`config.mk`:
```
export PLATFORM = asap7
export DESIGN_NAME = seq_div8
export DESIGN_NICKNAME = d
export VERILOG_FILES = /design/src/rtl/seq_div_pkg.sv /design/src/rtl/trial_sub_cout.sv /design/src/rtl/seq_div8.sv
export SDC_FILE = /design/constraint.sdc
export NUM_CORES = 1
export LEC_CHECK = 0
export BUFFER_PORTS_ARGS = -buffer_cell BUFx2_ASAP7_75t_R
export CORE_MARGIN = 1
export CORE_UTILIZATION = 40
export CORNER = TC
export DETAILED_ROUTE_END_ITERATION = 8
export PLACE_DENSITY = 0.62
export SLEW_MARGIN = 20
export SYNTH_ARGS = -nofsm -noshare
export SYNTH_HDL_FRONTEND = slang
export SYNTH_SLANG_ARGS = --single-unit
```
`constraint.sdc`:
```
# times in ps, capacitances in fF
create_clock -name CLK -period 510 [get_ports CLK]
set_input_delay 76.5 -clock CLK [delete_from_list [all_inputs] [get_ports CLK]]
set_output_delay 76.5 -clock CLK [all_outputs]
set_load 2 [all_outputs]
```
`src/rtl/seq_div_pkg.sv`:
```
// rtl/seq_div_pkg.sv - shared types and constants for the sequential divider
package seq_div_pkg;

    typedef enum logic [1:0] {
        IDLE = 2'd0,
        RUN  = 2'd1,
        DONE = 2'd2
    } div_state_t;

    localparam int DIV_WIDTH_DEFAULT = 8;

    // Width of a counter that must hold values 0..w inclusive
    function automatic int cnt_w(input int w);
        return $clog2(w + 1);
    endfunction

    localparam int CNT_W = cnt_w(DIV_WIDTH_DEFAULT);

endpackage

```
`src/rtl/trial_sub_cout.sv`:
```
// rtl/trial_sub_cout.sv - trial subtraction as A + ~B + 1 with carry-out (1 = no borrow)
module trial_sub_cout #(
    parameter int N = 9
) (
    input  logic [N-1:0] A,
    input  logic [N-1:0] B,
    output logic [N-1:0] DIFF,
    output logic         COUT
);

    logic [N:0] w_sum;

    // One extra bit catches the carry out of the inverted-operand add
    assign w_sum = {1'b0, A} + {1'b0, ~B} + {{N{1'b0}}, 1'b1};
    assign DIFF  = w_sum[N-1:0];
    assign COUT  = w_sum[N];

endmodule

```
`src/rtl/seq_div8.sv`:
```
// rtl/seq_div8.sv - multi-cycle unsigned restoring divider with valid/ready handshakes
module seq_div8
    import seq_div_pkg::*;
#(
    parameter int WIDTH = DIV_WIDTH_DEFAULT
) (
    input  logic             CLK,
    input  logic             RESET,
    input  logic [WIDTH-1:0] I0,
    input  logic [WIDTH-1:0] I1,
    input  logic             IN_VALID,
    output logic             IN_READY,
    output logic [WIDTH-1:0] Q,
    output logic [WIDTH-1:0] R,
    output logic             DIV_BY_ZERO,
    output logic             OUT_VALID,
    input  logic             OUT_READY
);

    localparam int CW = cnt_w(WIDTH);

    div_state_t       r_state;
    logic [WIDTH-1:0] r_dvd;
    logic [WIDTH-1:0] r_dvs;
    logic [WIDTH-1:0] r_rem;
    logic [CW-1:0]    r_cnt;
    logic [WIDTH-1:0] r_q;
    logic [WIDTH-1:0] r_r;
    logic             r_dbz;
    logic             r_in_ready;
    logic             r_out_valid;

    logic [WIDTH:0]   w_rem_sh;
    logic [WIDTH:0]   w_diff;
    logic             w_cout;
    logic             w_take;
    logic [WIDTH-1:0] w_rem_next;
    logic [WIDTH-1:0] w_dvd_next;

    // Shift the next dividend bit into the partial remainder, one bit wider than the operands
    assign w_rem_sh = {r_rem, r_dvd[WIDTH-1]};

    trial_sub_cout #(
        .N (WIDTH + 1)
    ) u_trial (
        .A    (w_rem_sh),
        .B    ({1'b0, r_dvs}),
        .DIFF (w_diff),
        .COUT (w_cout)
    );

    // Keep the difference only when there was no borrow and it fits back in WIDTH bits
    assign w_take     = w_cout & ~w_diff[WIDTH];
    assign w_rem_next = w_take ? w_diff[WIDTH-1:0] : w_rem_sh[WIDTH-1:0];
    assign w_dvd_next = {r_dvd[WIDTH-2:0], w_take};

    // Handshake FSM and datapath; all outputs registered
    always_ff @(posedge CLK) begin
        if (RESET) begin
            r_state     <= IDLE;
            r_dvd       <= '0;
            r_dvs       <= '0;
            r_rem       <= '0;
            r_cnt       <= '0;
            r_q         <= '0;
            r_r         <= '0;
            r_dbz       <= 1'b0;
            r_in_ready  <= 1'b1;
            r_out_valid <= 1'b0;
        end else begin
            case (r_state)
                IDLE: begin
                    if (IN_VALID && r_in_ready) begin
                        r_in_ready <= 1'b0;
                        if (I1 == '0) begin
                            r_q         <= '1;
                            r_r         <= I0;
                            r_dbz       <= 1'b1;
                            r_out_valid <= 1'b1;
                            r_state     <= DONE;
                        end else begin
                            r_dvd   <= I0;
                            r_dvs   <= I1;
                            r_rem   <= '0;
                            r_cnt   <= '0;
                            r_state <= RUN;
                        end
                    end
                end
                RUN: begin
                    r_rem <= w_rem_next;
                    r_dvd <= w_dvd_next;
                    r_cnt <= r_cnt + 1'b1;
                    if (r_cnt == CW'(WIDTH - 1)) begin
                        r_q         <= w_dvd_next;
                        r_r         <= w_rem_next;
                        r_dbz       <= 1'b0;
                        r_out_valid <= 1'b1;
                        r_state     <= DONE;
                    end
                end
                DONE: begin
                    if (OUT_READY) begin
                        r_out_valid <= 1'b0;
                        r_in_ready  <= 1'b1;
                        r_state     <= IDLE;
                    end
                end
                default: begin
                    r_out_valid <= 1'b0;
                    r_in_ready  <= 1'b1;
                    r_state     <= IDLE;
                end
            endcase
        end
    end

    assign IN_READY    = r_in_ready;
    assign OUT_VALID   = r_out_valid;
    assign Q           = r_q;
    assign R           = r_r;
    assign DIV_BY_ZERO = r_dbz;

endmodule

```
=== After elaboration in Yosys (flattened, before gate mapping) ===
Cells that the tools add are included.

* Input port bits: 20
* Output and inout bits: 19
* Word-level logic and storage cells: 69
* Register bits after elaboration: 49

* Mux-type cells: 33
* Eq/ne operators: 8
* Reductions and logical operators: 10
* Bitwise logic cells: 5
* $add $sub $neg: 3

{| class="wikitable"
|+ Operators with widths
! cell !! count
|-
| 2-to-1 mux 8 bit || 11
|-
| one-hot mux 8 bit (2 select lines) || 4
|-
| AND reduction 3 bit || 4
|-
| adder 10 x 1 -> 10 bit (second input constant) || 1
|-
| adder 9 x 9 -> 10 bit || 1
|-
| != test 2 bit (second input constant) || 5
|-
| inverter 8 -> 9 bit || 1
|-
| logical NOT 8 bit || 1
|-
| 2-to-1 mux 2 bit || 4
|-
| 2-to-1 mux 4 bit || 2
|-
| one-hot mux 4 bit (2 select lines) || 1
|-
| AND reduction 4 bit || 2
|-
| 2-to-1 mux 1 bit || 7
|-
| one-hot mux 1 bit (3 select lines) || 2
|-
| one-hot mux 2 bit (3 select lines) || 1
|-
| adder 4 x 1 -> 4 bit (second input constant) || 1
|-
| == test 4 x 3 -> 1 bit (second input constant) || 1
|-
| inverter 1 bit || 3
|-
| == test 2 x 1 -> 1 bit (second input constant) || 1
|-
| == test 2 bit (second input constant) || 1
|-
| logical NOT 2 bit || 1
|-
| one-hot mux 1 bit (2 select lines) || 1
|-
| nonzero test 2 bit || 1
|-
| bitwise AND 1 bit || 1
|-
| logical AND 1 bit || 1
|}

=== Logic depth before layout (Yosys ltp) ===
Gate-level depths: netlist of the first run.

* Depth after elaboration: 8
* Depth in mapped cells: 11
* Depth with buffers taken out: 10

=== By module ===
Synthesis of the first run repeated with hierarchy kept, for this count alone.

* Cells, all modules: 355
* Area total of the unflattened synthesis: 46.219 sq um

{| class="wikitable"
|+ Modules (own cells, without submodules)
! module !! times used !! sequential area each (sq um) !! area each (sq um) !! cells an instance
|-
| seq_div8 || 1 || 14.288 || 38.579 || 286
|-
| trial_sub_cout || 1 || 0.000 || 7.640 || 69
|}

=== Worst setup path after synthesis of the first run ===
OpenSTA, ideal clock, no wires.

* Path type: flip-flop to flip-flop
* From: register r_dvd[7]
* To: register r_rem[2]
* Arrival time: 349.3 ps
* Stages on the path, launching flop included: 11
* Slack: 140.5 ps
* Path buffers: 1
* Required time: 489.7 ps
* Clock period less this slack: 369.5 ps
* Library setup time: 20.3 ps
* Cells stage by stage: DFFHQNx1 AND2x2 FAx1 INVx1 AO221x1 AO221x1 AND4x1 BUFx6f OR5x1 OA211x2 NOR2x2

* Cells in the longest elaborated chain, start to end: 6

{| class="wikitable"
|+ Ends and longest elaborated chain
! what !! RTL line !! RTL
|-
| from (decl) || seq_div8.sv:23 || <nowiki>logic [WIDTH-1:0] r_dvd;</nowiki>
|-
| from (signal assigned) || seq_div8.sv:92 || <nowiki>r_dvd <= w_dvd_next;</nowiki>
|-
| adder 9 x 9 -> 10 bit (*) || trial_sub_cout.sv:14 || <nowiki>assign w_sum = {1'b0, A} + {1'b0, ~B} + {{N{1'b0}}, 1'b1};</nowiki>
|-
| adder 10 x 1 -> 10 bit (*) || trial_sub_cout.sv:14 ||
|-
| inverter 1 bit || seq_div8.sv:53 || <nowiki>assign w_take = w_cout & ~w_diff[WIDTH];</nowiki>
|-
| bitwise AND 1 bit || seq_div8.sv:53 ||
|-
| 2-to-1 mux 8 bit (*) || seq_div8.sv:54 || <nowiki>assign w_rem_next = w_take ? w_diff[WIDTH-1:0] : w_rem_sh[WIDTH-1:0];</nowiki>
|-
| one-hot mux 8 bit (2 select lines) (*) || seq_div8.sv:71 || <nowiki>case (r_state)</nowiki>
|-
| to (signal assigned) || seq_div8.sv:91 || <nowiki>r_rem <= w_rem_next;</nowiki>
|-
| to (decl) || seq_div8.sv:25 || <nowiki>logic [WIDTH-1:0] r_rem;</nowiki>
|}

Every way passes the cells marked *; elsewhere a longest branch is shown, timed or not.
A chain may end at the register's enable or synchronous reset.

=== Worst setup path after layout of the first run ===
* From: register r_dvs[0]
* To: register r_r[2], in the netlist R[2]

* Cells in the longest elaborated chain, start to end: 8

{| class="wikitable"
|+ Ends and longest elaborated chain
! what !! RTL line !! RTL
|-
| from (decl) || seq_div8.sv:24 || <nowiki>logic [WIDTH-1:0] r_dvs;</nowiki>
|-
| from (signal assigned) || seq_div8.sv:62 || <nowiki>r_dvs <= '0;</nowiki>
|-
| from (signal assigned) || seq_div8.sv:83 || <nowiki>r_dvs <= I1;</nowiki>
|-
| inverter 8 -> 9 bit (*) || trial_sub_cout.sv:14 ||
|-
| adder 9 x 9 -> 10 bit (*) || trial_sub_cout.sv:14 ||
|-
| adder 10 x 1 -> 10 bit (*) || trial_sub_cout.sv:14 ||
|-
| inverter 1 bit || seq_div8.sv:53 ||
|-
| bitwise AND 1 bit || seq_div8.sv:53 ||
|-
| 2-to-1 mux 8 bit (*) || seq_div8.sv:54 ||
|-
| 2-to-1 mux 8 bit (*) || seq_div8.sv:94 || <nowiki>if (r_cnt == CW'(WIDTH - 1)) begin</nowiki>
|-
| one-hot mux 8 bit (2 select lines) (*) || seq_div8.sv:71 ||
|-
| to (signal assigned) || seq_div8.sv:96 || <nowiki>r_r <= w_rem_next;</nowiki>
|-
| to (decl) || seq_div8.sv:28 || <nowiki>logic [WIDTH-1:0] r_r;</nowiki>
|}

Every way passes the cells marked *; elsewhere a longest branch is shown, timed or not. The select of a mux whose other input is x is not followed.

==> results of run 1 <==
## cells by family after synthesis
| kind of cell | count (synthesis) | share of synthesized area [%] |
|---|---|---|
| AO/OA/AOI/OAI | 113 | 32.6 |
| XOR/XNOR | 9 | 3.38 |
| adder cells (fa/ha/maj) | 2 | 0.785 |
| buffers and inverters | 69 | 9.18 |
| flip-flops | 49 | 33.4 |
| AND/OR/NAND/NOR | 93 | 20.6 |
## power by group through the flow
stage | clock, W | sequential, W | combinational [W]
5_1_grt | 0.0000625 | 0.000149 | 0.000172
3_3_place_gp | 0 | 0.000153 | 0.000162
4_1_cts | 0.0000589 | 0.000147 | 0.000163
2_1_floorplan | 0 | 0.000150 | 0.000150
3_5_place_dp | 0 | 0.000153 | 0.000162
6_report | 0.0000578 | 0.000147 | 0.000163
## final cells by class
| type | count | area, um2 |
|---|---|---|
| fillers | 548 | 55.3 |
| multi-input cells | 217 | 24.5 |
| flip-flops and latches | 49 | 14.3 |
| repair buffers | 42 | 3.24 |
| inverters | 53 | 2.33 |
| well taps | 74 | 2.16 |
| clock buffers | 6 | 0.481 |
| clock inverters | 2 | 0.219 |
## stage by stage
step	worst slack, ps	util (%)
floorplan	140	-
global placement	112	45.1
detailed placement	110	45.1
CTS	119	45.8
global route	101	46.1
finish	118	46.1
## flip-flops by register name, summed over array words and instances (netlist names)
register,flops
R,8
OUT_VALID,1
DIV_BY_ZERO,1
r_rem,8
IN_READY,1
r_dvd,8
Q,8
r_state,2
r_dvs,8
r_cnt,4
## metal layers
layer | share of wire, % | vias to the layer above | wire length, um
M7 | 0 | - | 0
M4 | 5.6 | 32 | 48
M3 | 49 | 117 | 416
M5 | 3.7 | 0 | 32
M1 | - | 1236 | -
M2 | 42 | 1700 | 359
M6 | 0 | 0 | 0
## final timing paths
path / endpoint / start
worst max-delay path: R[2]$_SDFFE_PP0P_ / r_dvs[0]$_SDFFE_PP0P_
worst min-delay path: r_dvd[4]$_SDFFE_PP0P_ / RESET
worst max register to register: R[2]$_SDFFE_PP0P_ / r_dvs[0]$_SDFFE_PP0P_
worst min register to register: r_dvd[3]$_SDFFE_PP0P_ / r_dvd[3]$_SDFFE_PP0P_
## layout by cell type, fill, tap and decap left out, types with 4 or more instances in the layout
cell type	netlist	routed
BUFx2	7	43
OA211x2	25	25
OR2x2	8	8
AND3x1	8	8
AOI21x1	8	8
NOR2x1	6	6
XNOR2x2	6	6
OA21x2	27	27
AO22x1	4	4
NAND2x1	24	24
OR4x1	6	6
INVx1	52	52
DFFHQNx1	49	49
AO21x1	20	20
OR3x1	12	12
AND2x2	15	15
AO221x1	8	8
AOI211x1	7	7
## critical path, delay by kind of cell, from the launching register on
kind | cells | cell delay, ps
flip-flops | 1 | 64
buffers and inverters | 2 | 33
AO/OA/AOI/OAI | 4 | 126
AND/OR/NAND/NOR | 3 | 118
adder cells (fa/ha/maj) | 1 | 37
==> results.sh, run 1 <==
export IMPL_grt_ovfl_total=0
export IMPL_synth_top_area_cell="DFFHQNx1"
export IMPL_yosysSeqAreaShare_pct=33.4
export IMPL_start_kind="register"
export IMPL_clk_path_buf_depth=2
export IMPL_cts_buffers=5
export IMPL_dieWidth_um=12.3
export IMPL_grt_pass1_wl_um=1380
export IMPL_hold_viol=0
export IMPL_synthDistinctLibCells=42
export IMPL_fin_crit_ps=392
export IMPL_max_stage_delay_ps=64
export IMPL_ys_top_cells_by_count="52 x INVx1, 49 x DFFHQNx1, 27 x OA21x2"
export IMPL_seqPwrFrac_pct=40.0
export IMPL_core_area_um2=102
export IMPL_grt_usage_pct=6.99
export IMPL_p_clk_share_pct=15.7
export IMPL_worstPathRequired_ps=556
export IMPL_root_buffer="BUFx2"
export IMPL_p_sw_w=0.000139
export IMPL_grt_use_m2_pct=16.0
export IMPL_m3_usage_pct=13.9
export IMPL_grt_pass1_vias=2961
export IMPL_drive_gt1_share_pct=40.4
export IMPL_setup_viol=0
export IMPL_synth_area_um2=42.7
export IMPL_antenna_cells=0
export IMPL_num_rows=37
export IMPL_nets=389
export IMPL_die_y_um=12.3
export IMPL_power_frac_comb_pct=44.3
export IMPL_io_buffers=38
export IMPL_path_class="register to register"
export IMPL_rsz0062_at_grt="no"
export IMPL_ys_ff_latch=49
export IMPL_area_growth_pct=10.5
export IMPL_end_kind="register"
export IMPL_worstSkewPairLatency_ps=61
export IMPL_synth_ff_type="DFFHQNx1"
export IMPL_maxSlewHeadroom_pct=43.7
export IMPL_cp_arrival_ps=438
export IMPL_yosysMostFrequentCell="INVx1"
export IMPL_io_pins=39
export IMPL_tightest_slew_ps=180
export IMPL_status="finished, final reports clean"
export IMPL_cts_hold_buf=0
export IMPL_p_int_w=0.000229
export IMPL_routabilityCongestion=0.569
export IMPL_swShare_pct=37.7
export IMPL_instances_no_fill=443
export IMPL_vias=3085
export IMPL_syn_area_per_cell_um2=0.128
export IMPL_cts_resized_gates=0
export IMPL_dp_cells=433
export IMPL_cts_setup_buffers=0
export IMPL_hpwl_um=640
export IMPL_die_area_um2=152
export IMPL_p_leak_nw=40.9
export IMPL_hold_depth=2
export IMPL_drt_iter0_markers=82
export IMPL_yosys_warnings=1
export IMPL_clock_skew_ps=7.81
export IMPL_fin_setup_tns_ps=0
export IMPL_grt_max_degree=38
export IMPL_max_cap_viol_count=0
export IMPL_clock_fmax_mhz=2550
export IMPL_rr_worst_depth=10
export IMPL_postLayoutCellArea_um2=47.2
export IMPL_synth_top_area_share_pct=33.4
export IMPL_syn_inst=335
export IMPL_h_tree_depth=2
export IMPL_clk_pin_slew_ps=52
export IMPL_synth_area_leaders="DFFHQNx1 33%, OA211x2 6.8%, OA21x2 6.5%"
export IMPL_final_period_utilization_pct=76.9
export IMPL_report_final_slew_viol_count=0
export IMPL_cts_sinks=49
export IMPL_drt_wirelength_per_cell_um=1.93
export IMPL_tritoncts="built"
export IMPL_m4_usage_pct=1.98
export IMPL_finalWirelength_um=857
export IMPL_finalPower_w=0.000368
export IMPL_async_flop_share_pct=0
export IMPL_via_per_inst=6.96
export IMPL_crit_slowest_cell="DFFHQNx1"
export IMPL_worstHoldPathType="input port to register"
export IMPL_route_detailed_drc=0
export IMPL_powerDensity_nw_per_um2=7800
export IMPL_synth_nets=356
export IMPL_peakVddDrop_mv=1.70
export IMPL_whs_ps=43.3
export IMPL_r2r_slack_ps=118
export IMPL_dr_pass1_iters=4
export IMPL_crit_path_cell_trace="INVx1 -> AND2x2 -> FAx1 -> INVx1 -> AO221x1 -> AO221x1 -> AND4x1 -> OR5x1 -> OA211x2 -> AOI21x1"
export IMPL_start_util_pct=41.7
export IMPL_critPathMaxFanout=8
export IMPL_ant_nets=0
export IMPL_gr_max_usage_layer="M2"
export IMPL_postPlaceCellArea_um2=46.2
(Power assumes the default switching activity.)
==> inputs of run 2 (changes only) <==
==> constraint.sdc (replaced) <==
# times in ps, capacitances in fF
create_clock -name CLK -period 400 [get_ports CLK]
set_input_delay 60 -clock CLK [delete_from_list [all_inputs] [get_ports CLK]]
set_output_delay 60 -clock CLK [all_outputs]
set_load 2 [all_outputs]
==> results.sh, run 2 (synthesis results as in run 1) <==
export IMPL_tightest_slew_ps=96.6
export IMPL_status="finished, final reports clean"
export IMPL_path_class="register to register"
export IMPL_max_cap_viol_count=0
export IMPL_fill_cells=549
export IMPL_worstHoldPathType="input port to register"
export IMPL_grt_max_degree=26
export IMPL_clock_skew_ps=6.91
export IMPL_finalPower_w=0.000498
export IMPL_dieWidth_um=12.3
export IMPL_end_kind="register"
export IMPL_nets=393
export IMPL_root_buffer="BUFx2"
export IMPL_fin_crit_ps=384
export IMPL_report_final_slew_viol_count=0
export IMPL_io_buffers=38
export IMPL_die_y_um=12.3
export IMPL_area_growth_pct=12.6
export IMPL_core_area_um2=102
export IMPL_maxSlewHeadroom_pct=69.8
export IMPL_wirelength_m2_um=346
export IMPL_vias=3060
export IMPL_worstPathRequired_ps=463
export IMPL_hpwl_um=663
export IMPL_setup_viol=0
export IMPL_num_rows=37
export IMPL_clk_pin_slew_ps=50
export IMPL_cts_hold_buf=0
export IMPL_route_detailed_drc=0
export IMPL_grt_ovfl_total=0
export IMPL_die_area_um2=152
export IMPL_cts_sinks=49
export IMPL_route_m3_wl_um=420
export IMPL_cts_buffers=5
export IMPL_fin_setup_tns_ps=0
export IMPL_grt_pass1_wl_um=1380
export IMPL_p_leak_nw=42.1
export IMPL_tritoncts="built"
export IMPL_worstSkewPairLatency_ps=61
export IMPL_h_tree_depth=2
export IMPL_cp_arrival_ps=448
export IMPL_hold_viol=0
export IMPL_mostFrequentLayoutCells="52 x INVx1, 49 x DFFHQNx1, 43 x BUFx2"
export IMPL_wl_m4_um=64
export IMPL_peakVddDrop_mv=2.72
export IMPL_drt_wirelength_per_cell_um=1.93
export IMPL_routabilityCongestion=0.553
export IMPL_cts_resized_gates=0
export IMPL_dr_pass1_iters=3
export IMPL_via_per_inst=6.85
export IMPL_start_util_pct=41.7
export IMPL_start_kind="register"
export IMPL_ant_nets=0
export IMPL_drive_gt1_share_pct=41.0
export IMPL_cts_setup_buffers=0
export IMPL_finalWirelength_um=864
export IMPL_antenna_cells=0
export IMPL_clk_path_buf_depth=2
export IMPL_clock_fmax_mhz=2600
export IMPL_drt_iter0_markers=91
export IMPL_critPathMaxFanout=6
export IMPL_final_period_utilization_pct=96.1
export IMPL_grt_pass1_vias=2956
export IMPL_powerDensity_nw_per_um2=10400
export IMPL_final_common_cell="INVx1"
export IMPL_io_pins=39
export IMPL_grt_usage_pct=7.07
export IMPL_rsz0062_at_grt="no"
## run 2: cell types whose count changed in the layout (fill, tap and decap cells not counted)
cell          delta
BUFx24           +1
CKINVDCx5p33     +1
INVx5            -1
BUFx3            +4
INVx6            -1
## run 2: where the power goes
part	total, W	internal [W]	switching (W)
logic	0.000216	0.000104	0.000112
registers	0.000186	0.000172	0.0000141
clock network	0.0000964	0.0000440	0.0000523
total	0.000498	0.000320	0.000178
## run 2: worst max-delay path: stages (launching register included)
cell      delay [ps]
DFFHQNx1          63
INVx1             18
AND2x2            25
FAx1              36
INVx1             16
AO221x1           38
AO221x1           37
AND4x1            34
BUFx3             29
OR3x1             28
OA211x2           37
OA21x2            24
## run 2: cell type report
type | count | area [um2] | area share [%]
flip-flops and latches | 49 | 14.3 | 29.7
inverters | 53 | 2.33 | 4.85
well taps | 74 | 2.16 | 4.48
multi-input cells | 217 | 24.5 | 50.9
clock buffers | 7 | 0.919 | 1.91
repair buffers | 46 | 3.59 | 7.45
clock inverters | 1 | 0.321 | 0.667
## run 2: per-stage QoR
stage	area, um2	worst slack (ps)	hold slack [ps]	cells	utilization [%]
after global routing	48.1	2.09	26.7	447	46.9
after detailed placement	46.9	22.9	57.4	439	45.7
after CTS	48.1	19.6	27.8	447	46.9
after floorplan	42.7	30.5	54.0	335	-
after global placement	46.9	28.0	57.0	439	45.7
final	48.1	15.8	28.3	447	46.9
## run 2: worst paths after layout
path                                       startpoint                    end  slack, ps  cells after the start
worst min register to register  r_dvd[3]$_SDFFE_PP0P_  r_dvd[3]$_SDFFE_PP0P_         56                      1
worst min-delay path                            RESET  r_rem[2]$_SDFFE_PP0P_         28                      2
worst max-delay path            r_dvs[0]$_SDFFE_PP0P_      R[1]$_SDFFE_PP0P_         16                     11
worst max register to register  r_dvs[0]$_SDFFE_PP0P_      R[1]$_SDFFE_PP0P_         16                     11
## run 2: layer usage
layer | share of wire, % | global-route usage (%) | vias to the layer above
M1 | - | - | 1244
M2 | 40 | 15.1 | 1655
M3 | 49 | 14.6 | 132
M4 | 7.4 | 2.33 | 29
M5 | 3.8 | 2.30 | 0
M6 | 0 | 0 | 0
M7 | 0 | 0 | -
==> inputs of run 3 (changes only) <==
--- a/config.mk
+++ b/config.mk
@@ -14,4 +14,6 @@
 export SLEW_MARGIN = 20
 export SYNTH_ARGS = -nofsm -noshare
 export SYNTH_HDL_FRONTEND = slang
+export SYNTH_HIERARCHICAL = 1
+export SYNTH_MINIMUM_KEEP_SIZE = 0
 export SYNTH_SLANG_ARGS = --single-unit
==> results.sh, run 3 <==
export IMPL_path_class="register to register"
export IMPL_clock_skew_ps=4.10
export IMPL_antenna_cells=0
export IMPL_syn_area_per_cell_um2=0.130
export IMPL_worstHoldPathType="input port to register"
export IMPL_grt_pass1_vias=2949
export IMPL_ant_nets=0
export IMPL_p_leak_nw=42.8
export IMPL_maxSlewHeadroom_pct=49.2
export IMPL_route_m3_wl_um=408
export IMPL_synth_ff_type="DFFHQNx1"
export IMPL_fin_setup_tns_ps=0
export IMPL_grt_max_degree=41
export IMPL_yosysMostFrequentCell="INVx1"
export IMPL_via_per_inst=6.96
export IMPL_cp_arrival_ps=437
export IMPL_drive_gt1_share_pct=40.3
export IMPL_synth_top_area_share_pct=30.9
export IMPL_worstPathRequired_ps=445
export IMPL_synth_simple_area_share_pct=17.3
export IMPL_rr_worst_depth=12
export IMPL_r2r_slack_ps=8
export IMPL_wl_m4_um=63
export IMPL_status="finished, final reports clean"
export IMPL_dieWidth_um=12.7
export IMPL_synth_area_um2=46.2
export IMPL_core_area_um2=113
export IMPL_worstSkewPairLatency_ps=59
export IMPL_max_cap_viol_count=0
export IMPL_grt_ovfl_total=0
export IMPL_synth_adder_area_share_pct=1.58
export IMPL_grt_usage_pct=6.35
export IMPL_fin_ws_ps=8.40
export IMPL_clk_pin_slew_ps=30
export IMPL_fill_cells=574
export IMPL_routabilityCongestion=0.538
export IMPL_report_final_slew_viol_count=0
export IMPL_setup_viol=0
export IMPL_hold_viol=0
export IMPL_synth_comb_area_leader="compound AO/OA/AOI/OAI gates"
export IMPL_end_kind="register"
export IMPL_grt_pass1_wl_um=1370
export IMPL_synth_area_leaders="DFFHQNx1 31%, AOI221x1 7.1%, OA211x2 6.8%"
export IMPL_cts_buffers=5
export IMPL_synth_xor_area_share_pct=4.86
export IMPL_ys_top_cells_by_count="62 x INVx1, 49 x DFFHQNx1, 27 x OA211x2"
export IMPL_setup_worst_path_start="r_dvd[7]$_SDFFE_PP0P_"
export IMPL_hpwl_um=638
export IMPL_tightest_slew_ps=163
export IMPL_syn_inst=355
export IMPL_vias=3257
export IMPL_die_area_um2=163
export IMPL_wirelength_m2_um=370
export IMPL_route_detailed_drc=0
export IMPL_synth_top_area_cell="DFFHQNx1"
export IMPL_drt_wirelength_per_cell_um=1.84
export IMPL_cts_sinks=49
export IMPL_final_period_utilization_pct=97.9
export IMPL_synthDistinctLibCells=41
export IMPL_synth_compound_area_share_pct=34.3
export IMPL_nets=410
export IMPL_mostFrequentLayoutCells="57 x INVx1, 49 x DFFHQNx1, 38 x BUFx2"
export IMPL_yosys_warnings=33
export IMPL_start_kind="register"
export IMPL_powerDensity_nw_per_um2=7280
export IMPL_clk_path_buf_depth=2
export IMPL_clock_fmax_mhz=2550
export IMPL_yosysSeqAreaShare_pct=30.9
export IMPL_fin_crit_ps=392
export IMPL_root_buffer="BUFx4"
export IMPL_drt_iter0_markers=88
export IMPL_die_y_um=12.7
export IMPL_r2r_start="r_dvd[7]$_SDFFE_PP0P_"
export IMPL_critPathMaxFanout=4
export IMPL_cts_hold_buf=0
export IMPL_num_rows=39
export IMPL_start_util_pct=41.1
export IMPL_final_common_cell="INVx1"
export IMPL_r2r_end="r_rem[1]$_SDFFE_PP0P_"
export IMPL_h_tree_depth=2
export IMPL_finalWirelength_um=860
export IMPL_io_buffers=38
export IMPL_preCtsSetupSlack_ps=8.19
export IMPL_dr_pass1_iters=3
export IMPL_io_pins=39
export IMPL_ys_ff_latch=49
export IMPL_peakVddDrop_mv=2.74
export IMPL_async_flop_share_pct=0
export IMPL_final_core_util_pct=45.7
export IMPL_cp_endpoint="r_rem[1]$_SDFFE_PP0P_"
export IMPL_tritoncts="built"
export IMPL_area_growth_pct=11.3
[run 3: cell types whose count changed in the layout (fill, tap and decap cells not counted), moves of 6 or more]
cell      delta
OA21x2      -12
AOI221x1    +15
INVx2        +6
OAI21x1     +18
OA31x2       +7
AO221x1      -6
OR4x1        +9
AO21x1      -15
NAND2x1     -15
AOI21x1      -7
AND2x2       -9
[run 3: area by class of cell]
class	count	area (um2)	area share (%)
Clock buffer	6	0.714	1.39
Tie cell	2	0.0875	0.170
Timing Repair Buffer	49	3.79	7.37
Tap cell	78	2.27	4.42
Clock inverter	2	0.394	0.766
Inverter	66	3.05	5.93
Sequential cell	49	14.3	27.8
Multi-Input combinational cell	216	26.8	52.2
[run 3: metrics by stage]
step / instance area (um2) / hold WS, ps / cells / total power, W
2_1_floorplan: 46.3 / 58.6 / 356 / 0.000274
3_3_place_gp: 49.8 / 61.8 / 456 / 0.000286
3_5_place_dp: 49.8 / 61.5 / 456 / 0.000286
4_1_cts: 50.9 / 42.2 / 464 / 0.000368
5_1_grt: 51.4 / 42.8 / 468 / 0.000385
6_report: 51.4 / 42.3 / 468 / 0.000374
[run 3: critical path, stage by stage, from the launching register on]
cell,delay (ps)
DFFHQNx1,66
INVx2,16
NOR2x1,16
FAx1,29
AO21x1,26
AO221x1,36
BUFx3,23
AOI22x1,9
OR4x1,47
BUFx3,29
OA21x2,27
OR4x1,42
OAI21x1,10
[run 3: power by group]
group	leakage, nW	internal [W]	switching [W]
registers	10.9	0.000154	0.00000619
clock network	1.12	0.0000362	0.0000509
logic	30.8	0.0000608	0.0000655
total	42.8	0.000251	0.000123
[run 3: cell families after synthesis]
kind of cell,count (synthesis)
XOR/XNOR,14
AO/OA/AOI/OAI,112
flip-flops,49
AND/OR/NAND/NOR,85
adder cells (fa/ha/maj),5
other,1
buffers and inverters,89
[run 3: repair_timing]
item | in CTS | in global routing
setup buffers | 0 | 3
gates resized for setup | 0 | 7
setup endpoints to repair | 0 | 17
[run 3: worst min path at each step]
| stage | start | end | cells after the start |
|---|---|---|---|
| after floorplan | Q[7]$_SDFFE_PP0P_ | Q[7]$_SDFFE_PP0P_ | 1 |
| after global placement | Q[5]$_SDFFE_PP0P_ | Q[5]$_SDFFE_PP0P_ | 1 |
| after detailed placement | Q[2]$_SDFFE_PP0P_ | Q[2]$_SDFFE_PP0P_ | 1 |
| after CTS | OUT_READY | IN_READY$_SDFFE_PP1P_ | 4 |
| after global routing | OUT_READY | IN_READY$_SDFFE_PP1P_ | 4 |
| final | OUT_READY | IN_READY$_SDFFE_PP1P_ | 4 |
[run 3: layer usage]
layer  vias to the layer above  GRT usage (%)  part of all wire [%]
M1                        1328              -                     -
M3                         141           12.6                    47
M6                           0              0                     0
M2                        1766           15.2                    43
M4                          22           1.68                   7.3
M7                           -              0                     0
M5                           0           1.50                   2.2
